--- config.mk ---
export PLATFORM = ihp-sg13g2
export DESIGN_NAME = fwd_scoreboard
export DESIGN_NICKNAME = d
export VERILOG_FILES = /design/src/rtl/fwd_pkg.sv /design/src/rtl/fwd_match.sv /design/src/rtl/fwd_scoreboard.sv
export SDC_FILE = /design/constraint.sdc
export NUM_CORES = 1
export LEC_CHECK = 0
export BUFFER_PORTS_ARGS = -buffer_cell sg13g2_buf_2
export CAP_MARGIN = 20
export CORE_UTILIZATION = 61
export CTS_BUF_LIST = sg13g2_buf_4 sg13g2_buf_8
export DETAILED_ROUTE_END_ITERATION = 8
export PLACE_DENSITY = 0.87
export SKIP_LAST_GASP = 1
export SLEW_MARGIN = 40
export SYNTH_ARGS = -nofsm -noshare
export SYNTH_HDL_FRONTEND = slang
export SYNTH_SLANG_ARGS = --single-unit
--- constraint.sdc ---
create_clock -name clk -period 4 [get_ports clk]
set_clock_uncertainty 0.15 [all_clocks]
set_input_delay 0.2 -clock clk [delete_from_list [all_inputs] [get_ports clk]]
set_output_delay 0.2 -clock clk [all_outputs]
set_load 0.01 [all_outputs]
--- src/rtl/fwd_pkg.sv ---
// Shared types and constants for the forwarding/interlock scoreboard.
//
// fwd_entry_t stores dst and avail at fixed maximum widths so one struct serves every
// parameterisation; narrower fields are zero-extended on entry. AW must not exceed
// FWD_AW_MAX and DEPTH must fit in FWD_AVAIL_W bits.
package fwd_pkg;

  localparam int unsigned FWD_AW_MAX  = 8;
  localparam int unsigned FWD_AVAIL_W = 8;

  // Forward-select value meaning "read the register file".
  localparam int unsigned FWD_SEL_RF = 0;

  // First stage at whose output the result exists.
  localparam int unsigned AVAIL_ALU  = 1;
  localparam int unsigned AVAIL_LOAD = 2;

  typedef struct packed {
    logic                   v;
    logic                   wen;
    logic [FWD_AW_MAX-1:0]  dst;
    logic [FWD_AVAIL_W-1:0] avail;
  } fwd_entry_t;

endpackage

--- src/rtl/fwd_match.sv ---
// One source operand versus the shadow pipeline entries.
//
// Ports:
//   src_i       source register address
//   used_i      source is read (already qualified with ID valid by the caller)
//   entries_i   shadow entries, index 0 = stage 1 (EX) .. DEPTH-1 = stage DEPTH (WB)
//   sel_o       0 = register file, k = forward from output of stage k
//   not_ready_o youngest producer has not yet produced its result
module fwd_match
  import fwd_pkg::*;
#(
  parameter int unsigned AW    = 5,
  parameter int unsigned DEPTH = 3,
  parameter int unsigned SELW  = 2
) (
  input  logic [AW-1:0]   src_i,
  input  logic            used_i,
  input  fwd_entry_t      entries_i [DEPTH],
  output logic [SELW-1:0] sel_o,
  output logic            not_ready_o
);

  logic [FWD_AW_MAX-1:0] src_ext;
  logic                  found;

  assign src_ext = FWD_AW_MAX'(src_i);

  // Scan from the youngest stage; the first hit decides, older producers are ignored.
  always_comb begin
    sel_o       = SELW'(FWD_SEL_RF);
    not_ready_o = 1'b0;
    found       = 1'b0;
    for (int k = 0; k < int'(DEPTH); k++) begin
      if (!found && used_i && entries_i[k].v && entries_i[k].wen &&
          (entries_i[k].dst == src_ext) && (entries_i[k].dst != '0)) begin
        found = 1'b1;
        if (k + 1 >= int'(entries_i[k].avail)) begin
          sel_o = SELW'(k + 1);
        end else begin
          not_ready_o = 1'b1;
        end
      end
    end
  end

endmodule

--- src/rtl/fwd_scoreboard.sv ---
// Forwarding and interlock unit beside the ID stage of the in-order pipeline.
//
// Keeps a shadow copy of destination tags for the DEPTH stages after ID, selects the
// youngest producer per source and either forwards from it or stalls ID.
//
// Ports:
//   clk, rst_n       clock, asynchronous active-low reset
//   id_valid_i       valid instruction in ID
//   id_src_i         NSRC source addresses, source j at [j*AW +: AW]
//   id_src_used_i    per-source read enable
//   id_wen_i         instruction writes a register
//   id_dst_i         destination address
//   id_avail_i       first stage (1..DEPTH) whose output holds the result
//   hold_i           global freeze
//   flush_i          kill instructions in ID and EX
//   fwd_sel_o        per-source forward select, SELW bits each
//   stall_o          ID must not issue
//   issue_o          ID instruction enters stage 1 this cycle
//   stall_cycles_o   saturating stall counter, only when FWD_STALL_CNT_EN is defined
module fwd_scoreboard
  import fwd_pkg::*;
#(
  parameter  int unsigned AW    = 5,
  parameter  int unsigned NSRC  = 2,
  parameter  int unsigned DEPTH = 3,
  localparam int unsigned SELW  = $clog2(DEPTH + 1)
) (
  input  logic                 clk,
  input  logic                 rst_n,
  input  logic                 id_valid_i,
  input  logic [NSRC*AW-1:0]   id_src_i,
  input  logic [NSRC-1:0]      id_src_used_i,
  input  logic                 id_wen_i,
  input  logic [AW-1:0]        id_dst_i,
  input  logic [SELW-1:0]      id_avail_i,
  input  logic                 hold_i,
  input  logic                 flush_i,
  output logic [NSRC*SELW-1:0] fwd_sel_o,
  output logic                 stall_o,
  output logic                 issue_o
`ifdef FWD_STALL_CNT_EN
  ,
  output logic [31:0]          stall_cycles_o
`endif
);

  fwd_entry_t      entry_q [DEPTH];
  fwd_entry_t      entry_d [DEPTH];
  fwd_entry_t      id_entry;
  logic [NSRC-1:0] not_ready;

  for (genvar j = 0; j < NSRC; j++) begin : g_src
    fwd_match #(
      .AW    (AW),
      .DEPTH (DEPTH),
      .SELW  (SELW)
    ) u_match (
      .src_i       (id_src_i[j*AW +: AW]),
      .used_i      (id_src_used_i[j] & id_valid_i),
      .entries_i   (entry_q),
      .sel_o       (fwd_sel_o[j*SELW +: SELW]),
      .not_ready_o (not_ready[j])
    );
  end

  assign stall_o = id_valid_i & (|not_ready);
  // Flush outranks stall; hold blocks issue but stall/fwd_sel still reflect current state.
  assign issue_o = id_valid_i & ~stall_o & ~hold_i & ~flush_i;

  always_comb begin
    id_entry       = '0;
    id_entry.v     = 1'b1;
    id_entry.wen   = id_wen_i;
    id_entry.dst   = FWD_AW_MAX'(id_dst_i);
    id_entry.avail = FWD_AVAIL_W'(id_avail_i);
  end

  always_comb begin
    entry_d = entry_q;
    if (!hold_i) begin
      entry_d[0] = issue_o ? id_entry : '0;
      // Flush drops the EX occupant instead of letting it move to stage 2.
      for (int k = 1; k < int'(DEPTH); k++) begin
        entry_d[k] = (k == 1 && flush_i) ? '0 : entry_q[k-1];
      end
    end
  end

  always_ff @(posedge clk or negedge rst_n) begin
    if (!rst_n) begin
      for (int k = 0; k < int'(DEPTH); k++) begin
        entry_q[k] <= '0;
      end
    end else begin
      entry_q <= entry_d;
    end
  end

`ifdef FWD_STALL_CNT_EN
  logic [31:0] stall_cnt_q, stall_cnt_d;

  always_comb begin
    stall_cnt_d = stall_cnt_q;
    if (stall_o && !hold_i && !flush_i && (stall_cnt_q != 32'hFFFF_FFFF)) begin
      stall_cnt_d = stall_cnt_q + 32'd1;
    end
  end

  always_ff @(posedge clk or negedge rst_n) begin
    if (!rst_n) begin
      stall_cnt_q <= '0;
    end else begin
      stall_cnt_q <= stall_cnt_d;
    end
  end

  assign stall_cycles_o = stall_cnt_q;
`endif

endmodule
==> results of run 1 <==
[final cells by class]
cell class	count	area, um2
multi-input combinational	140	1530
sequential	25	1220
clock inverter	3	16.3
fill	203	1110
clock buffer	5	72.6
inverter	13	76.2
timing repair buffer	40	345
[Yosys cell counts]
cell      number  share of area (%)
nor4_2         4                3.0
nand3_1        7                2.2
xor2_1        17                8.6
a21o_1         3                1.3
a22oi_1        1               0.38
or2_1          2               0.63
dfrbpq_1      25                 43
inv_1         12                2.3
a21oi_1        3               0.95
nor3_1         2               0.63
nor2_1         2               0.50
nor4_1         6                2.3
nand2_1       28                7.1
nor2b_1        2               0.63
buf_1          4                1.0
or3_1          2               0.88
and2_1         5                1.6
inv_4          1               0.38
xnor2_1       11                5.6
o21ai_1       22                6.9
a221oi_1       2                1.0
or4_1          1               0.50
and4_1         1               0.50
nand2b_1      10                3.2
buf_4          1               0.50
nand4_1        3                1.1
mux2_1         6                3.8
[through the flow]
stage	util (%)	area, um2	total power [mW]	instances
2_1_floorplan	-	2880	0.401	183
3_3_place_gp	72.5	3180	0.424	218
5_1_grt	74.6	3270	0.548	226
4_1_cts	74.6	3270	0.529	226
6_report	74.6	3270	0.528	226
3_5_place_dp	72.5	3180	0.427	218
[final timing paths]
kind                       slack [ns]  cells after the start         from     endpoint
setup / recovery                 2.14                      8  entry_q[47]      issue_o
hold / removal                   0.02                      3  id_dst_i[4]  entry_q[48]
setup reg to reg                 2.41                      7  entry_q[47]  entry_q[46]
hold reg to reg                  0.14                      2  entry_q[36]  entry_q[36]
max in group asynchronous        3.08                      3        rst_n  entry_q[27]
min in group asynchronous        0.09                      1        rst_n  entry_q[52]
[worst register-to-register path: cells and delay by family, from the launching register on]
kind / cells / stage delay, ns
and+or+nand+nor: 3 / 0.46
AOI/OAI and AO/OA: 3 / 0.40
DFF: 1 / 0.26
buffers and inverters: 1 / 0.19
[power breakdown]
part           total (mW)  switching, mW  internal [mW]
Combinational      0.0588         0.0302         0.0285
Sequential          0.365         0.0116          0.353
Clock               0.104         0.0555         0.0485
Total               0.528         0.0973          0.430
[layer usage]
metal / share of wire [%] / global-route usage, %
Metal5: 0 / 0
Metal4: 7.0 / 0.273
Metal3: 43 / 11.6
Metal2: 50 / 22.5
[cells by family (layout without fill, tap and decap cells)]
| kind of cell | after synthesis | count (layout) | share of synthesized area, % |
|---|---|---|---|
| and+or+nand+nor | 75 | 75 | 24.7 |
| muxes | 6 | 6 | 3.79 |
| DFF | 25 | 25 | 42.6 |
| xor gates and xnor gates | 28 | 28 | 14.1 |
| buffers and inverters | 18 | 61 | 4.16 |
| AOI/OAI and AO/OA | 31 | 31 | 10.6 |
==> results.txt, run 1 <==
- Result of the run: finished, final reports clean
- Port Buffer Count: 30
- STA classifies the critical path startpoint as a register.
- After synthesis the netlist holds a flip-flop and latch count of 25.
* Clk buf depth: 2
- Counting every sink on the clock net gives 25.
- Number of H-tree branching levels: 2
* Via count: 1479
* Clock transition at path regs: 0.05 ns
- For this run, design rule violations remaining after detail routing come to 0.
* Post-cts hold buffer count: 0
- For this run, the number of Yosys warnings is 1.
- 31 I/O pins were placed.
- The number of antenna diodes in the final layout is 0.
- At the end of routability-driven placement, the weighted congestion stood at 0.520.
* Post-CTS setup buffer count: 0
- Crit end category: output port
- Entering global routing, the biggest net connects 9 pins.
* Slew margin rel.: 90.5%
- Mapped Nets: 208
* Maximum clock frequency: 539 MHz
* Core ar.: 4380 um2
- The die is 104 um tall.
- Initial standard-cell utilization of the core: 65.7%
- From synthesis to final layout, the design area changed by 13.6%.
* Clock root cell: buf_4
- The number of antenna violations at the first check in global routing was 0.
- Counting distinct cell types in the post-synthesis netlist gives 27.
* Fin Setup TNS: 0 ns
- Final setup violation count: 0
- The slowest stage of the critical path belongs to the cell dfrbpq_1.
- The synthesized netlist occupies a cell area of 2880 um2.
- Detailed-route vias per instance: 6.54
* Fin worst setup slack: 2.14 ns
- The max-fanout violation count is 0.
- The first detailed-routing pass ran for 4 iterations.
- Data on the critical path arrives at its endpoint at 1.51 ns.
- On the final layout, the worst hold slack is 0.0204 ns.
- Each instance of the synthesized netlist takes up on average 15.7 um2.
- Data required time of the critical path: 3.65 ns
* Clock insertion delay at the later pin of the skew report: 0.20 ns
- Across the VDD grid, the largest voltage drop is 1.26 mV.
- Die X-Extent: 104 um
- DR WL Metal3: 2510 um
- Sum of routed wire length over all layers: 5840 um
* Worst setup slack after placement: 2.37 ns
* Kind of cell adding the most delay to the critical path: simple AND/OR/NAND/NOR gates
* N_taps: 0
- Worst path max stage delay: 0.26 ns
- DR WL/cell: 25.8 um
- Clock tree from TritonCTS: done
- Row count: 17
* Leading registers by flop count: entry_q: 25 flops
* Minimum clock period: 1.86 ns
- Of all nets on the critical path, the largest fanout is 8.
- At the pin with the least slew margin, the transition time is 0.239 ns.
- Count of mapped cells out of synthesis: 183
- After the first detailed-routing iteration, the DRC count stood at 90.
* RSZ-0062 raised after global routing: no
- Sequential-to-total area share from yosys stat: 42.6%
- Number of flip-flops in the largest register: 25
- The worst setup path is of the register to output port kind.
- Most flops, register: entry_q
* Leading cell types in the layout, fill and taps excluded: buf_2 (30), nand2_1 (28), dfrbpq_1 (25)
- The library cell used most frequently in the layout, excluding fill and tap cells, is buf_2.
* Max-cap violation count: 0
- After global routing the overflow that remains totals 0.
- The detailed router put a total of 2920 um of wire on Metal2.
- Buf/Inv on CP: 3
- Post-detail-place hpwl: 4790 um
* Power density over cell area: 162 nW/um2
- Fraction of final layout cells sized beyond drive strength 1: 17.7%
- The path class of the tightest hold or removal check is primary input to register.
- In this run the static leakage power is 87.4 nW.
- Wire segments on Metal4 add up to 411 um in the final route.
- The count of endpoints failing hold in the final timing report came to 0.
- Die area: 10700 um2
* Net count of the finished layout: 250
* Final critical-path share of the clock period: 46.4%
- The first global-routing pass estimated 9620 um of wire.
- TritonCTS created 5 clock buffers.
- Number of global-route vias before repair: 1460
- For this run, the total global-route usage over all layers was measured as 8.23%.
- Final slew viol count: 0
- Post_cts resized: 0
- CP Cell Sequence: nor4_2 -> a221oi_1 -> and2_1 -> o21ai_1 -> nand3_1 -> buf_1 -> inv_4 -> buf_2
- ANT nets after route: 0
Note: power is estimated with default switching activity, not from simulation.
==> inputs of run 2 (changes only) <==
--- a/config.mk
+++ b/config.mk
@@ -7,10 +7,10 @@
 export LEC_CHECK = 0
 export BUFFER_PORTS_ARGS = -buffer_cell sg13g2_buf_2
 export CAP_MARGIN = 20
-export CORE_UTILIZATION = 61
+export CORE_UTILIZATION = 52
 export CTS_BUF_LIST = sg13g2_buf_4 sg13g2_buf_8
 export DETAILED_ROUTE_END_ITERATION = 8
-export PLACE_DENSITY = 0.87
+export PLACE_DENSITY = 0.79
 export SKIP_LAST_GASP = 1
 export SLEW_MARGIN = 40
 export SYNTH_ARGS = -nofsm -noshare
==> constraint.sdc (replaced) <==
create_clock -name clk -period 1.55 [get_ports clk]
set_clock_uncertainty 0.15 [all_clocks]
set_input_delay 0.0775 -clock clk [delete_from_list [all_inputs] [get_ports clk]]
set_output_delay 0.0775 -clock clk [all_outputs]
set_load 0.01 [all_outputs]
==> results.txt, run 2 (synthesis gave the netlist of run 1 again) <==
* Result of the run: complete, but fails checks
* Violations in the final reports: setup timing
- N_taps: 0
* Initial standard-cell utilization of the core: 54.2%
- In this run the tightest slew margin relative to its limit is 90.7%.
- P_int: 1.14 mW
- Number of global-route vias before repair: 1526
* Leading registers by flop count: entry_q: 25 flops
- The count of endpoints failing hold in the final timing report was 0.
- The first global-routing pass estimated 9530 um of wire.
- The tightest hold path in the finished design has a slack of 0.0235 ns.
- Power density over cell area: 386 nW/um2
- Switching portion of total power: 18.7%
* Residual DRC: 0
- Number of clock buffers inserted by TritonCTS: 5
- Core ar.: 5310 um2
* Critical path type: register to output port
- The final max-slew violation count came to 0.
- Across the VDD grid, the largest voltage drop is 9.25 mV.
- Max-cap violation count: 0
- Layout overhead on the synthesized area: 26.2%
- The final critical path takes up 100% of the cycle.
* Die area: 12000 um2
- Setup violations remaining at the end of the flow were counted as 1.
- Net load switching power: 262 uW
- Global-route total usage across every layer: 7.06%
- Setup slack on the critical path of the routed design comes to -0.0000627 ns.
- From bottom edge to top edge, the die measures 109 um.
- CTS saw 25 sinks.
- Via count: 1523
- Before CTS, the worst setup slack after placement is 0.127 ns.
- Leakage power total: 126 nW
- Most flops, register: entry_q
- The congestion estimate from routability-driven global placement came to 0.528.
- Sequential group share of total power: 67.5%
- The first TritonRoute pass finished after 4 iterations.
* Share of power burned in the clock network: 19.3%
- In this run the horizontal extent of the chip is 109 um.
* Maximum clock frequency: 645 MHz
* Port Buffer Count: 30
- After legalization and detailed placement, the total HPWL measured 4560 um.
* Worst path max stage delay: 0.22 ns
- The register with the most flip-flops in the layout has 25 of them.
- Arrival time of data at the critical path endpoint: 1.32 ns
* Global route total overflow: 0
- The max-fanout violation count was 0.
- The worst setup path is launched from a register.
- Cell at the slowest stage of the critical path: dfrbpq_2
* Kind of cell adding the most delay to the critical path: compound AO/OA/AOI/OAI gates
- CP Cell Sequence: or2_1 -> a221oi_1 -> buf_1 -> a21oi_2 -> a22oi_1 -> nand3_1 -> buf_4 -> inv_4 -> buf_8
- Clk buf depth: 2
- Setup repair after global routing could not meet its margin everywhere.
- CTS placed an instance of buf_4 at the clock tree root.
- Entering global routing, the biggest net connects 9 pins.
* Detailed-route vias per instance: 6.07
- In this run the worst path has a maximum fanout of 7.
- The min-delay analysis places its worst path in the category primary input to register.
- Net count of the finished layout: 275
- In this run, the number of DRC markers left after iteration 0 of detailed routing was 73.
- At the pin with the least slew margin, the transition time is 0.234 ns.
- The final layout contains routed wiring with a total length of 6120 um.
- Dividing the detail-routed wire length by the instance count gives 24.4 um.
- Number of top-level pins: 31
- The post-route netlist has 25.1% of its cells at a drive strength greater than 1.
- Minimum clock period: 1.55 ns
- Leading cell types in the layout, fill and taps excluded: buf_2 (31), nand2_1 (27), o21ai_1 (22)
- Clock latency on the worst-skew pair, taken at its later pin, is 0.19 ns.
* Number of H-tree branching levels: 2
* Data required time of the critical path: 1.32 ns
- Most common library cell in the layout ignoring fill and taps: buf_2
* # fillers: 266
* Row count: 19
- Combinational share of power: 13.2%
- Buf/Inv on CP: 4
- The number of antenna violations at the first check in global routing is 0.
- Clock tree from TritonCTS: done
- Clock transition at path regs: 0.05 ns
* ANT nets after route: 0
* Crit end category: output port
- 0 antenna diodes ended up in the layout.
-- run 2: routing by layer --
layer   global-route usage [%]  wire (um)
Metal3                    10.9       2740
Metal4                   0.161        127
Metal2                    18.2       3250
Metal5                       0          0
-- run 2: timing repair --
item	in CTS	in global routing
setup buffers	7	10
gates resized for setup	5	18
pin swaps	3	10
hold endpoints to repair	15	0
endpoints found under the setup margin	2	12
gates cloned	0	0
hold buffers	10	0
-- run 2: final timing paths --
kind                                  start     endpoint  slack [ns]  cells after the start
worst max register to register  entry_q[48]  entry_q[44]        0.07                      9
worst min-delay path                 hold_i  entry_q[37]        0.02                      4
worst max-delay path            entry_q[48]      issue_o    -0.00006                      9
worst min register to register  entry_q[36]  entry_q[36]        0.15                      2
max in group asynchronous             rst_n  entry_q[11]        0.54                      4
min in group asynchronous             rst_n  entry_q[47]        0.33                      2
-- run 2: worst min-delay path, cell delays in order --
cell     delay [ns]
buf_2          0.08
nor3_1         0.05
nand3_1        0.06
o21ai_1        0.06
-- run 2: area by class of cell --
type | instances | area, um2 | share of cell area (%)
multi-input combinational | 140 | 1570 | 43.1
clock inverter | 3 | 16.3 | 0.450
timing repair buffer | 65 | 650 | 17.9
inverter | 13 | 76.2 | 2.10
clock buffer | 5 | 72.6 | 2.00
sequential | 25 | 1250 | 34.4
-- run 2: power groups by stage --
stage	combinational [mW]	clock [mW]	sequential, mW
2_1_floorplan	0.0923	0	0.943
3_3_place_gp	0.149	0	0.950
3_5_place_dp	0.151	0	0.952
4_1_cts	0.175	0.274	0.942
5_1_grt	0.202	0.295	0.948
6_report	0.185	0.271	0.946
-- run 2: metrics by stage --
stage / instances / total power, mW / TNS, ns / utilization [%] / instance area (um2)
finish: 251 / 1.40 / -0.0000627 / 68.4 / 3630
global route: 251 / 1.44 / -0.414 / 68.4 / 3630
CTS: 244 / 1.39 / 0 / 66.1 / 3510
detailed placement: 219 / 1.10 / 0 / 60.2 / 3190
global placement: 219 / 1.10 / 0 / 60.2 / 3190
floorplan: 183 / 1.04 / 0 / - / 2880
